[src/rtl/sdrd_pkg.sv]
// Shared types and constants for the SDRD serial reader: FSM states, bus window
// address and parameter defaults. Honours SDRD_READER_PARITY_EN (adds one parity bit per frame).
package sdrd_pkg;

   typedef enum logic [2:0] {
      S_IDLE,
      S_SETUP,
      S_HOLD,
      S_SAMPLE,
      S_GAP,
      S_DONE
   } sdrd_state_e;

   localparam logic BA13_WIN = 1'b0;
   localparam logic BA12_WIN = 1'b1;

   localparam int NBITS_DEF      = 16;
   localparam int STROBE_CYC_DEF = 2;

`ifdef SDRD_READER_PARITY_EN
   localparam int PAR_BITS = 1;
`else
   localparam int PAR_BITS = 0;
`endif

endpackage

[src/rtl/sdrd_reader_if.sv]
// Host-side request/result signals and target bus pins of the SDRD reader.
// master = reader (drives the bus), slave = host/target side.
interface sdrd_reader_if
   import sdrd_pkg::*;
#(
   parameter int NBITS = NBITS_DEF
);
   logic             start;
   logic [3:0]       cmd;
   logic             sser_n;
   logic             ba13;
   logic             ba12;
   logic [3:0]       ba_cmd;
   logic             br_w;
   logic             sdrd;
   logic             busy;
   logic [NBITS-1:0] data_o;
   logic             data_valid;
   logic             data_ready;
   logic             par_err;

   modport master (
      input  start, cmd, sdrd, data_ready,
      output sser_n, ba13, ba12, ba_cmd, br_w, busy, data_o, data_valid, par_err
   );

   modport slave (
      output start, cmd, sdrd, data_ready,
      input  sser_n, ba13, ba12, ba_cmd, br_w, busy, data_o, data_valid, par_err
   );
endinterface

[src/rtl/sdrd_strobe_timer.sv]
// Counts the select hold time: loaded with STROBE_CYC while in SETUP, counts down
// while enabled, and flags done on the last hold cycle.
module sdrd_strobe_timer
   import sdrd_pkg::*;
#(
   parameter int STROBE_CYC = STROBE_CYC_DEF
) (
   input  logic clk,
   input  logic rst_n,
   input  logic load_i,
   input  logic en_i,
   output logic done_o
);
   localparam logic [3:0] LOAD = 4'(STROBE_CYC);

   logic [3:0] cnt_q, cnt_d;

   always_comb begin
      cnt_d = cnt_q;
      if (load_i) begin
         cnt_d = LOAD;
      end else if (en_i && cnt_q != 4'd0) begin
         cnt_d = cnt_q - 4'd1;
      end
   end

   always_ff @(posedge clk) begin
      if (!rst_n) begin
         cnt_q <= '0;
      end else begin
         cnt_q <= cnt_d;
      end
   end

   assign done_o = en_i && (cnt_q == 4'd1);
endmodule

[src/rtl/sdrd_reader.sv]
// Serial SDRD reader: strobes the target once per bit and shifts SDRD in MSB first.
// Optional SDRD_READER_PARITY_EN appends an odd-parity bit to every frame.
module sdrd_reader
   import sdrd_pkg::*;
#(
   parameter int NBITS      = NBITS_DEF,
   parameter int STROBE_CYC = STROBE_CYC_DEF
) (
   input  logic          clk,
   input  logic          rst_n,
   sdrd_reader_if.master bus
);
   localparam int            SW   = NBITS + PAR_BITS;
   localparam int            CW   = (SW > 1) ? $clog2(SW) : 1;
   localparam logic [CW-1:0] LAST = CW'(SW - 1);

   sdrd_state_e      state_q, state_d;
   logic [3:0]       cmd_q, cmd_d;
   logic [SW-1:0]    sh_q, sh_d;
   logic [CW-1:0]    bit_q, bit_d;
   logic [NBITS-1:0] dout_q, dout_d;
   logic             perr_q, perr_d;
   logic             hold_done;
   logic             drive;

   sdrd_strobe_timer #(
      .STROBE_CYC (STROBE_CYC)
   ) u_timer (
      .clk    (clk),
      .rst_n  (rst_n),
      .load_i (state_q == S_SETUP),
      .en_i   (state_q == S_HOLD),
      .done_o (hold_done)
   );

   always_comb begin
      state_d = state_q;
      cmd_d   = cmd_q;
      sh_d    = sh_q;
      bit_d   = bit_q;
      dout_d  = dout_q;
      perr_d  = perr_q;
      case (state_q)
         S_IDLE: begin
            if (bus.start) begin
               state_d = S_SETUP;
               cmd_d   = bus.cmd;
               sh_d    = '0;
               bit_d   = '0;
            end
         end
         S_SETUP:  state_d = S_HOLD;
         S_HOLD:   if (hold_done) state_d = S_SAMPLE;
         S_SAMPLE: begin
            sh_d    = SW'({sh_q, bus.sdrd});
            state_d = S_GAP;
         end
         S_GAP: begin
            if (bit_q == LAST) begin
               state_d = S_DONE;
`ifdef SDRD_READER_PARITY_EN
               // Odd parity: the frame including its parity bit must hold an odd number of ones.
               dout_d  = sh_q[SW-1:1];
               perr_d  = ~(^sh_q);
`else
               dout_d  = sh_q;
               perr_d  = 1'b0;
`endif
            end else begin
               bit_d   = bit_q + 1'b1;
               state_d = S_SETUP;
            end
         end
         S_DONE: begin
            if (bus.data_ready) begin
               perr_d = 1'b0;
               if (bus.start) begin
                  state_d = S_SETUP;
                  cmd_d   = bus.cmd;
                  sh_d    = '0;
                  bit_d   = '0;
               end else begin
                  state_d = S_IDLE;
               end
            end
         end
         default: state_d = S_IDLE;
      endcase
   end

   always_ff @(posedge clk) begin
      if (!rst_n) begin
         state_q <= S_IDLE;
         cmd_q   <= '0;
         sh_q    <= '0;
         bit_q   <= '0;
         dout_q  <= '0;
         perr_q  <= 1'b0;
      end else begin
         state_q <= state_d;
         cmd_q   <= cmd_d;
         sh_q    <= sh_d;
         bit_q   <= bit_d;
         dout_q  <= dout_d;
         perr_q  <= perr_d;
      end
   end

   // Bus pins are decoded from state so reset drives them idle on the same edge.
   assign drive          = (state_q == S_SETUP) || (state_q == S_HOLD) || (state_q == S_SAMPLE);
   assign bus.sser_n     = ~drive;
   assign bus.ba13       = drive ? BA13_WIN : 1'b1;
   assign bus.ba12       = drive ? BA12_WIN : 1'b0;
   assign bus.br_w       = drive;
   assign bus.ba_cmd     = drive ? cmd_q : 4'h0;
   assign bus.busy       = (state_q != S_IDLE) && (state_q != S_DONE);
   assign bus.data_valid = (state_q == S_DONE);
   assign bus.data_o     = dout_q;
   assign bus.par_err    = perr_q;
endmodule
[src/flat_wrapper.sv]
// flat-port wrapper written by rule: the top's interface ports become plain ports
module sdrd_reader_flat import sdrd_pkg::*;
#(
   parameter int NBITS      = NBITS_DEF,
   parameter int STROBE_CYC = STROBE_CYC_DEF
)
  (clk, rst_n, bus_start, bus_cmd, bus_sdrd, bus_data_ready, bus_sser_n, bus_ba13, bus_ba12, bus_ba_cmd, bus_br_w, bus_busy, bus_data_o, bus_data_valid, bus_par_err);
  sdrd_reader_if #(.NBITS(NBITS)) bus_i ();
  input  logic clk;
  input  logic rst_n;
  input wire logic [$bits(bus_i.start)-1:0] bus_start;
  input wire logic [$bits(bus_i.cmd)-1:0] bus_cmd;
  input wire logic [$bits(bus_i.sdrd)-1:0] bus_sdrd;
  input wire logic [$bits(bus_i.data_ready)-1:0] bus_data_ready;
  output wire logic [$bits(bus_i.sser_n)-1:0] bus_sser_n;
  output wire logic [$bits(bus_i.ba13)-1:0] bus_ba13;
  output wire logic [$bits(bus_i.ba12)-1:0] bus_ba12;
  output wire logic [$bits(bus_i.ba_cmd)-1:0] bus_ba_cmd;
  output wire logic [$bits(bus_i.br_w)-1:0] bus_br_w;
  output wire logic [$bits(bus_i.busy)-1:0] bus_busy;
  output wire logic [$bits(bus_i.data_o)-1:0] bus_data_o;
  output wire logic [$bits(bus_i.data_valid)-1:0] bus_data_valid;
  output wire logic [$bits(bus_i.par_err)-1:0] bus_par_err;
  assign bus_i.start = bus_start;
  assign bus_i.cmd = bus_cmd;
  assign bus_i.sdrd = bus_sdrd;
  assign bus_i.data_ready = bus_data_ready;
  assign bus_sser_n = bus_i.sser_n;
  assign bus_ba13 = bus_i.ba13;
  assign bus_ba12 = bus_i.ba12;
  assign bus_ba_cmd = bus_i.ba_cmd;
  assign bus_br_w = bus_i.br_w;
  assign bus_busy = bus_i.busy;
  assign bus_data_o = bus_i.data_o;
  assign bus_data_valid = bus_i.data_valid;
  assign bus_par_err = bus_i.par_err;
  sdrd_reader #(.NBITS(NBITS), .STROBE_CYC(STROBE_CYC)) u_core (.clk(clk), .rst_n(rst_n), .bus(bus_i));
endmodule
[config.mk]
export PLATFORM = asap7
export DESIGN_NAME = sdrd_reader_flat
export DESIGN_NICKNAME = d
export VERILOG_FILES = /design/src/rtl/sdrd_pkg.sv /design/src/rtl/sdrd_reader_if.sv /design/src/rtl/sdrd_strobe_timer.sv /design/src/rtl/sdrd_reader.sv /design/src/flat_wrapper.sv
export SDC_FILE = /design/constraint.sdc
export NUM_CORES = 1
export LEC_CHECK = 0
export BUFFER_PORTS_ARGS = -buffer_cell BUFx4_ASAP7_75t_R
export CAP_MARGIN = 40
export CORE_UTILIZATION = 57
export CORNER = BC
export DETAILED_ROUTE_END_ITERATION = 6
export GPL_TIMING_DRIVEN = 0
export PLACE_DENSITY = 0.81
export REMOVE_ABC_BUFFERS = 1
export SYNTH_ARGS = -nofsm -noshare
export SYNTH_HDL_FRONTEND = slang
export SYNTH_SLANG_ARGS = --single-unit
[constraint.sdc]
# times in ps, capacitances in fF
create_clock -name clk -period 250 [get_ports clk]
set_input_delay 75 -clock clk [delete_from_list [all_inputs] [get_ports clk]]
set_output_delay 75 -clock clk [all_outputs]
set_load 3 [all_outputs]
# Word level (Yosys, flattened, before mapping)
# Cells that the tools add are included.
[word_totals] reg_bits=48 output_inout_bits=27 elab_cells=69
[classes] addsub=2 eq_ne=13 n_mux=24 bitwise_logic=2 n_reduce_logical=20
[ops] operator="$pmux 16 s3" count=1
[ops] operator="$mux 16" count=2
[ops] operator="$mux 4" count=6
[ops] operator="$pmux 3 s6" count=1
[ops] operator="$mux 3" count=4
[ops] operator="$pmux 4 s3" count=1
[ops] operator="$reduce_and 3->1" count=3
[ops] operator="$reduce_bool 3->1" count=3
[ops] operator="$pmux 4 s2" count=1
[ops] operator="$eq 3x2->1 const B" count=2
[ops] operator="$eq 3x3->1 const B" count=2
[ops] operator="$ne 2x2->1 const B" count=3
[ops] operator="$reduce_and 2->1" count=3
[ops] operator="$reduce_bool 2->1" count=3
[ops] operator="$mux 1" count=5
[ops] operator="$add 4x1->4 const B" count=1
[ops] operator="$eq 4x1->1 const B" count=1
[ops] operator="$eq 4x4->1 const B" count=1
[ops] operator="$mux 2" count=2
[ops] operator="$ne 2x1->1 const B" count=2
[ops] operator="$reduce_bool 4->1" count=1
[ops] operator="$sub 4x1->4 const B" count=1
[ops] operator="$eq 3x1->1 const B" count=1
[ops] operator="$logic_and 1x1->1" count=3
[ops] operator="6 further kinds" count=8

# Logic depth before layout (Yosys ltp)
# Gate-level depths: netlist (run 1).
[depth] depth_word=4 ltp_mapped=7 ltp_nobuf=4

# Hierarchy
# A second synthesis (run 1) with hierarchy kept.
[hier_totals] cells_unflattened=269 hier_area_um2=33.126
[modules_own_cells] module="sdrd_reader" n_inst=1 cells_per_inst=244 area_per_inst_um2=30.006 seq_area_each_um2=12.539
[modules_own_cells] module="sdrd_strobe_timer" n_inst=1 cells_per_inst=25 area_per_inst_um2=3.120 seq_area_each_um2=1.166

# Worst setup path after synthesis (run 1)
# OpenSTA, ideal clock, no wires.
[synth_timing] path_kind="reg2out" start="register u_core.state_q[0]" end="output port bus_br_w" arrival_time_ps=148.0 t_required_ps=175.0 slack_ps=27.0 stages_incl_launch_ff=6 n_path_buf=2 path_cell_list="DFFHQNx1 > BUFx2 > NAND2x1 > NAND2x1 > INVx1 > BUFx2"
[synth_between] elab_chain_cells=3
[synth_rtl] item="start, declared" line_no="sdrd_reader.sv:17" source="sdrd_state_e state_q, state_d;"
[synth_rtl] item="start signal, assigned" line_no="sdrd_reader.sv:100" source="state_q <= state_d;"
[synth_rtl] item="$eq 3x1->1 / $eq 3x2->1 (equally long branches)" line_no="sdrd_reader.sv:110" source="assign drive = (state_q == S_SETUP) || (state_q == S_HOLD) || (state_q == S_SAMPLE);"
[synth_rtl] item="$logic_or 1x1->1" line_no="sdrd_reader.sv:110"
[synth_rtl] item="$logic_or 1x1->1 (*)" line_no="sdrd_reader.sv:110"
[synth_rtl] item="end, declared" line_no="flat_wrapper.sv:19" source="output wire logic [$bits(bus_i.br_w)-1:0] bus_br_w;"
# Mark *: on every way between the ends. The rest lies on a longest branch, timed or not.

# Final worst setup path (run 1)
[layout_timing] start="register u_core.state_q[0]" end="output port bus_busy"
[layout_between] elab_chain_cells=2
[layout_rtl] item="$ne 3x3->1 / $reduce_bool 3->1 (equally long branches)" line_no="sdrd_reader.sv:116" source="assign bus.busy = (state_q != S_IDLE) && (state_q != S_DONE);"
[layout_rtl] item="$logic_and 1x1->1 (*)" line_no="sdrd_reader.sv:116"
[layout_rtl] item="end, declared" line_no="flat_wrapper.sv:20" source="output wire logic [$bits(bus_i.busy)-1:0] bus_busy;"
# Marks and branches as above.

==> flow_summary.toml, run 1 <==
[critical_path]
critPathRequiredTime_ps = 175
path_class = "flop to output port"
path_max_fanout = 8
start_kind = "flop"
end_kind = "output port"
cp_data_arrival_time_ps = 166

[timing]
max_freq_ghz = 4.15
rsz0062_at_grt = "no"
slew-limit-headroom_pct = 63.3
drv_slew = 0
period_needed_ps = 241
worstMarginPinSlew_ps = 118
setup_violations = 0
setup_ws_ps = 8.79
hold_viol = 0
period_share_pct = 96.5
skew_ps = 3.42

[logic_synthesis]
avgSynthCellArea_um2 = 0.127
synth_warnings = 1
ys.flop_type = "DFFHQNx1"
synth_area_leaders = "DFFHQNx1 41%, OA211x2 14%, OA21x2 7.1%, NOR2x1 6.6%, NAND2x1 6.1%"
yosysUniqueCellTypes = 26
ys_seq_area_share_pct = 41.4
ys_seq_elements = 47
netlist_area_um2 = 33.1
synth_cells = 260
ys_top_cells_by_count = "47 x DFFHQNx1, 40 x INVx1, 40 x OA211x2"
yosysMostFrequentCell = "DFFHQNx1"
yosysTopAreaCellShare_pct = 41.4
async_flop_share_pct = 0
yosys.area.top_type = "DFFHQNx1"

[place]
port-buffer-count = 34
place_congestion = 0.511
hpwlAfterDp_um = 343
dpl.cell_count = 329
place_ws_ps = 18.2

[floorplan]
die_width_um = 9.63
ios = 36
die_h_um = 9.63
dieArea_um2 = 92.6
fp-row-count = 27
placeableCoreArea_um2 = 55.1
initial_utilization_pct = 60.1

[finish]
final_util_pct = 68.9
fin_nets = 295
finalNonFillerCells = 341
register_area_um2 = 13.7
area_growth_pct = 14.7
antenna_cells = 0
layout-drive-gt1-share_pct = 44.3
multi_input_area_um2 = 15.6
nFillCells = 287

[pwr]
leakagePower_nw = 25.6
irDropWorstVdd_uv = 3130
powerDensity_mw_per_mm2 = 14400

[route]
wl_um = 518
drt_iter0_drc = 65
via_per_inst = 6.58
wl_per_cell_um = 1.52
vias = 2245
ant_nets = 0
drtPass1Iterations = 3
drc = 0

[cts]
numCtsBuffers = 5
clock_sinks = 47
cts_hold_buf = 0
clk_path_buf_depth = 2
cts_tree = "built"
clock_latency_ps = 41
root_buffer = "BUFx2"
htreeDepth = 2
clkTransAtPathRegs_ps = 31

[grt]
grt_start_max_net_pins = 48
grt_pass1_wl_um = 886
first_global_vias = 2022
track_usage_pct = 7.48
overflow = 0

[flow_run]
drv_cap = 0

[run_status]
status = "finished clean"

[worst_hold_path]
min_path_type = "flop to flop"
-- cell families after synthesis --
logic type                Yosys count  synth area share, %
AOI/OAI and AO/OA                  75                 26.1
other                               1                0.132
xor gates and xnor gates            1                0.484
buffers and inverters              62                 11.7
DFF                                47                 41.4
and+or+nand+nor                    74                 20.2
-- registers in the layout, summed over array words and instances, names as in the netlist --
signal / flops
u_core.bit_q: 4
u_core.cmd_q: 4
u_core.u_timer.cnt_q: 4
u_core.sh_q: 16
u_core.state_q: 3
u_core.bus.data_o: 16
-- repair_timing --
item,4_1_cts,5_1_grt
gates resized for setup,4,1
setup buffers,4,0
endpoints found under the setup margin,10,1
-- cell type report --
class / instances / share of cell area, %
multi-input cells: 150 / 41.1
flip-flops and latches: 47 / 36.2
repair buffers: 41 / 11.7
inverters: 40 / 4.60
well taps: 54 / 4.14
clock buffers: 7 / 1.88
clock inverters: 1 / 0.192
tie cells: 1 / 0.115
-- path summary, 6_finish.rpt --
check	startpoint	to	slack [ps]	cells after the start
max	u_core.state_q[0]	bus_busy	9	4
min	u_core.bit_q[3]	u_core.bit_q[3]	47	2
max reg2reg	u_core.bit_q[1]	u_core.bus.data_o[2]	19	5
min reg2reg	u_core.bit_q[3]	u_core.bit_q[3]	47	2
-- placed cells by master (no fill, tap or decap) --
cell type	Yosys	final
DFFHQNx1	47	44
INVx1	40	40
OA211x2	40	40
BUFx4	0	34
NOR2x1	25	24
OA21x2	23	23
NAND2x1	23	22
AND2x2	9	9
OAI21x1	5	5
OR3x1	5	5
BUFx2	16	5
AND3x1	4	4
BUFx3	2	4
AND5x1	3	3
AOI221x1	3	3
DFFHQNx2	0	3
AO21x1	2	2
AND4x1	2	2
BUFx12	0	2
NAND2x2	0	1
NOR2x2	0	1
OR4x1	1	1
NAND3x1	1	1
XNOR2x2	1	1
AOI21x1	1	1
OR5x1	1	1
AO221x1	1	1
TIELOx1	1	1
BUFx4f	1	1
INVx3	0	1
BUFx6f	1	1
BUFx12f	2	1
-- critical path, cell delays in order, from the launching register on --
cell and delay (ps):
DFFHQNx2 48, BUFx3 22, AND2x2 24, OAI21x1 10
BUFx4 21
-- power by group --
group          internal [mW]  switching [mW]
logic                 0.0394          0.0502
registers              0.291         0.00586
clock network         0.0664          0.0937
-- through the flow --
step | hold slack [ps] | area (µm²) | power [mW] | TNS, ps
6_report | 47.4 | 38.0 | 0.546 | 0
5_1_grt | 49.4 | 38.0 | 0.560 | 0
4_1_cts | 47.5 | 37.9 | 0.547 | 0
3_5_place_dp | 44.8 | 36.7 | 0.394 | 0
3_3_place_gp | 44.7 | 36.1 | 0.390 | -203
2_1_floorplan | 43.4 | 31.0 | 0.363 | 0
-- metal layers --
metal	global-route usage [%]	vias to the layer above	wire length [µm]
M5	2.46	0	19
M1	-	918	-
M4	2.85	27	46
M7	0	-	0
M6	0	0	0
M2	17.2	1180	214
M3	14.1	120	238
No activity file was read; power rests on OpenSTA's default activity.
==> run 2: changes to the inputs <==
--- a/config.mk
+++ b/config.mk
@@ -7,11 +7,12 @@
 export LEC_CHECK = 0
 export BUFFER_PORTS_ARGS = -buffer_cell BUFx4_ASAP7_75t_R
 export CAP_MARGIN = 40
-export CORE_UTILIZATION = 57
+export CORE_UTILIZATION = 35
 export CORNER = BC
 export DETAILED_ROUTE_END_ITERATION = 6
 export GPL_TIMING_DRIVEN = 0
-export PLACE_DENSITY = 0.81
+export PLACE_DENSITY = 0.61
+export RECOVER_POWER = 50
 export REMOVE_ABC_BUFFERS = 1
 export SYNTH_ARGS = -nofsm -noshare
 export SYNTH_HDL_FRONTEND = slang
==> flow_summary.toml, run 2 (synthesis gave the netlist of run 1 again) <==
[run_status]
status = "finished clean"

[pwr]
powerDensity_mw_per_mm2 = 15400
leakagePower_nw = 25.8
total_power_mw = 0.594
irDropWorstVdd_uv = 4640

[critical_path]
start_kind = "flop"
path_max_fanout = 8
path_class = "flop to output port"
max_stage_delay_ps = 47
reg2reg_to = "u_core.sh_q[7]"
crit_buf_inv = 2
cpMaxStageDelayCell = "DFFHQNx2"
r2r_slack_ps = 24
end_kind = "output port"
cp_cell_sequence = "BUFx3, NOR2x1, AND2x2, BUFx4"
crit_start = "u_core.state_q[0]"
cp_top_family = "flip-flops"
worstReg2RegStart = "u_core.state_q[2]"
cp.depth = 4
cp_data_arrival_time_ps = 169
critPathRequiredTime_ps = 175
reg2reg_depth = 6
crit_end = "bus_data_valid"

[place]
hpwlAfterDp_um = 362
place_ws_ps = 8.16
place_congestion = 0.501
port-buffer-count = 34
dpl.cell_count = 345

[timing]
period_needed_ps = 244
max_freq_ghz = 4.11
skew_ps = 3.99
hold_viol = 0
setup_ws_ps = 6.49
fin_tns_setup_ps = 0
worstMarginPinSlew_ps = 119
period_share_pct = 97.4
slew-limit-headroom_pct = 62.9
rsz0062_at_grt = "no"
setup_violations = 0
fin_hold_ws_ps = 46.7
drv_slew = 0

[cts]
cts_tree = "built"
cts_hold_buf = 0
numCtsBuffers = 5
clock_sinks = 47
clk_path_buf_depth = 2
clock_latency_ps = 41
clkTransAtPathRegs_ps = 31
htreeDepth = 2
root_buffer = "BUFx2"

[grt]
track_usage_pct = 5.11
grt_pass1_wl_um = 935
overflow = 0
grt_start_max_net_pins = 48
first_global_vias = 2110

[route]
ant_nets = 0
vias = 2256
via_per_inst = 6.32
drtPass1Iterations = 4
wl_um = 554
wl_m2_um = 256
wl_m4_um = 35
wl_m3_um = 249
drc = 0
wl_per_cell_um = 1.55
drt_iter0_drc = 42

[finish]
finalNonFillerCells = 357
layout_common_cells = "44 x DFFHQNx1, 40 x INVx1, 40 x OA211x2"
fin_nets = 295
nFillCells = 450
layout-drive-gt1-share_pct = 44.3
area_growth_pct = 16.7
layout_commonest_cell = "DFFHQNx1"
antenna_cells = 0

[floorplan]
fp-row-count = 35
die_h_um = 11.7
die_width_um = 11.7
initial_utilization_pct = 36.3
ios = 36
placeableCoreArea_um2 = 91.3
dieArea_um2 = 138

[worst_hold_path]
min_path_type = "flop to flop"

[flow_run]
drv_cap = 0
run 2: repair_timing:
item / CTS / global route
gates resized for setup: 4 / 1
setup buffers: 4 / 0
endpoints found under the setup margin: 10 / 8
run 2: cell type report:
class,instances,area (µm²),area share (%)
Clock buffer,8,1.11,2.87
Inverter,40,1.75,4.52
Multi-Input combinational cell,150,15.6,40.3
Sequential cell,47,13.7,35.6
Tap cell,70,2.04,5.28
Tie cell,1,0.0437,0.113
Timing Repair Buffer,41,4.39,11.3
run 2: metrics by stage:
stage               util [%]  area (µm²)
finish                  42.3        38.7
global route            42.3        38.7
CTS                     42.3        38.7
detailed placement      40.6        37.1
global placement        40.0        36.5
floorplan                  -        31.0
run 2: layer usage:
layer  vias up  part of all wire [%]  global-route usage, %
M1         918                     -                      -
M2        1215                    46                   12.7
M3          98                    45                   9.38
M4          25                   6.3                   1.82
M5           0                   2.5                   1.10
M6           0                     0                      0
M7           -                     0                      0
run 2: worst min-delay path by stage:
stage	startpoint	to	cells past startpoint
after floorplan	u_core.bit_q[3]	u_core.bit_q[3]	2
after global placement	u_core.bit_q[3]	u_core.bit_q[3]	2
after detailed placement	u_core.bit_q[3]	u_core.bit_q[3]	2
after CTS	u_core.bit_q[3]	u_core.bit_q[3]	2
after global routing	u_core.bit_q[3]	u_core.bit_q[3]	2
final	u_core.bit_q[3]	u_core.bit_q[3]	2
run 2: worst min-delay path, delay by kind of cell, from the launching register on:
kind / cells / cell delay (ps)
AND/OR/NAND/NOR: 2 / 19
flip-flops: 1 / 42
run 2: power breakdown:
group	leakage, nW	switching (mW)	internal, mW
logic	17.0	0.0508	0.0392
clock network	0.946	0.0945	0.113
registers	7.86	0.00570	0.291
==> run 3: changes to the inputs <==
--- a/config.mk
+++ b/config.mk
@@ -5,6 +5,7 @@
 export SDC_FILE = /design/constraint.sdc
 export NUM_CORES = 1
 export LEC_CHECK = 0
+export ABC_AREA = 1
 export BUFFER_PORTS_ARGS = -buffer_cell BUFx4_ASAP7_75t_R
 export CAP_MARGIN = 40
 export CORE_UTILIZATION = 35
==> flow_summary.toml, run 3 <==
[grt]
track_usage_pct = 4.72
first_global_vias = 2079
grt_pass1_wl_um = 885
grt_start_max_net_pins = 24
overflow = 0

[finish]
layout_common_cells = "49 x INVx1, 48 x AOI21x1, 44 x DFFHQNx1"
register_area_um2 = 13.7
finalNonFillerCells = 377
layout_commonest_cell = "INVx1"
multi_input_area_um2 = 17.1
antenna_cells = 0
fin_nets = 314
nFillCells = 517
design_area_um2 = 40.5
layout-drive-gt1-share_pct = 30.2
area_growth_pct = 17.3

[logic_synthesis]
ys_seq_elements = 47
yosysUniqueCellTypes = 24
avgSynthCellArea_um2 = 0.127
ys.flop_type = "DFFHQNx1"
ys_top_cells_by_count = "50 x INVx1, 48 x AOI21x1, 47 x DFFHQNx1"
synth_area_leaders = "DFFHQNx1 40%, AOI21x1 16%, NAND2x1 8.4%, INVx1 6.3%, OA21x2 5.6%"
netlist_area_um2 = 34.5
yosysTopAreaCellShare_pct = 39.7
async_flop_share_pct = 0
synth_cells = 272
yosys.area.top_type = "DFFHQNx1"
ys_seq_area_share_pct = 39.7
synth_warnings = 1
yosysMostFrequentCell = "INVx1"

[cts]
htreeDepth = 2
clock_sinks = 47
clock_latency_ps = 40
clk_path_buf_depth = 2
root_buffer = "BUFx2"
numCtsBuffers = 5
cts_hold_buf = 0
cts_tree = "built"
clkTransAtPathRegs_ps = 31

[worst_hold_path]
min_from = "u_core.sh_q[5]"
min_path_type = "flop to flop"
holdPathStages = 2
worst_hold_path.endpoint = "u_core.bus.data_o[5]"

[critical_path]
path_max_fanout = 18
reg2reg_to = "u_core.sh_q[8]"
r2r_slack_ps = 8
critPathRequiredTime_ps = 285
cp_top_family = "buffers and inverters"
cpMostUsedCell = "AOI21x1"
reg2reg_depth = 8
end_kind = "flop"
cp_cell_sequence = "BUFx3, INVx1, AND3x2, AOI21x1, BUFx10, BUFx6f, NAND2x2, AOI21x1"
cpMaxStageDelayCell = "AND3x2"
cp_data_arrival_time_ps = 278
start_kind = "flop"
path_class = "flop to flop"
crit_buf_inv = 4
worstReg2RegStart = "u_core.state_q[0]"
max_stage_delay_ps = 51

[pwr]
irDropWorstVdd_uv = 3620
total_power_mw = 0.589
leakagePower_nw = 25.7
p_sw_mw = 0.197
p_seq_share_pct = 50.9
internal_power_mw = 0.392
pwr-share-comb_pct = 27.7
powerDensity_mw_per_mm2 = 14500
clkPwrFrac_pct = 21.4
swShare_pct = 33.4

[timing]
setup_violations = 0
period_share_pct = 97.0
slew-limit-headroom_pct = 33.3
period_needed_ps = 242
setup_ws_ps = 7.51
rsz0062_at_grt = "no"
skew_ps = 3.50
drv_slew = 0
max_freq_ghz = 4.12
hold_viol = 0
fin_hold_ws_ps = 44.4
worstMarginPinSlew_ps = 213

[route]
via_per_inst = 5.58
ant_nets = 0
wl_um = 521
wl_per_cell_um = 1.38
vias = 2102
drtPass1Iterations = 2
drc = 0
drt_iter0_drc = 38

[run_status]
status = "finished clean"

[floorplan]
die_width_um = 11.9
dieArea_um2 = 142
initial_utilization_pct = 35.9
placeableCoreArea_um2 = 96.1
ios = 36
fp-row-count = 36
die_h_um = 11.9

[place]
dpl-instance-area_um2 = 39.6
port-buffer-count = 34
hpwlAfterDp_um = 371
place_congestion = 0.493
place_ws_ps = -29.9
dpl.cell_count = 367

[flow_run]
drv_cap = 0
-- run 3: how the worst max path moves through the flow --
stage,startpoint,endpoint,slack (ps),cells past startpoint
floorplan,rst_n,u_core.u_timer.cnt_q[3],-60,3
global placement,rst_n,u_core.u_timer.cnt_q[3],-113,4
detailed placement,u_core.state_q[0],u_core.sh_q[0],-30,7
finish,u_core.state_q[0],u_core.sh_q[8],8,8
global route,u_core.state_q[0],u_core.sh_q[10],0.5,8
CTS,u_core.state_q[2],bus_ba_cmd[1],8,5
-- run 3: cell families (layout without fill, tap and decap cells) --
kind of cell	Yosys count	after routing	synth area share (%)
compound gates	84	84	27.1
xor+xnor	2	2	0.929
buf+inv	67	100	10.9
flops	47	47	39.7
other cells	1	1	0.127
simple gates	71	71	21.3
-- run 3: what timing repair did --
action                                  CTS  global route
endpoints found under the setup margin   20             3
setup buffers                             3             0
gates cloned                              0             0
gates resized for setup                   5             1
-- run 3: worst reg2reg max path, stage by stage, from the launching register on --
cell and delay, ps:
DFFHQNx2 47, BUFx3 21, INVx1 14, AND3x2 51, AOI21x1 35, BUFx10 31, BUFx6f 22, NAND2x2 10
AOI21x1 7
-- run 3: power groups by stage --
stage | clock network (mW) | logic (mW) | registers (mW)
final | 0.126 | 0.163 | 0.300
after global routing | 0.135 | 0.170 | 0.301
after CTS | 0.129 | 0.162 | 0.300
after detailed placement | 0 | 0.152 | 0.315
after global placement | 0 | 0.146 | 0.315
after floorplan | 0 | 0.112 | 0.314
-- run 3: per-stage QoR --
stage | setup TNS, ps | utilization, %
2_1_floorplan | -902 | -
3_3_place_gp | -2856 | 40.3
3_5_place_dp | -291 | 41.2
4_1_cts | 0 | 42.1
5_1_grt | 0 | 42.2
6_report | 0 | 42.2
-- run 3: final cells by class --
type | count | area share (%)
clock buffers | 6 | 1.08
clock inverters | 1 | 0.180
inverters | 52 | 5.76
multi-input cells | 157 | 42.2
flip-flops and latches | 47 | 33.9
well taps | 72 | 5.18
tie cells | 1 | 0.108
repair buffers | 41 | 11.5
-- run 3: layer usage --
layer	GRT usage, %	routed length (µm)	up-vias
M3	9.28	237	70
M4	1.73	43	16
M2	11.0	227	1108
M7	0	0	-
M5	0.953	12	0
M6	0	0	0
M1	-	-	908
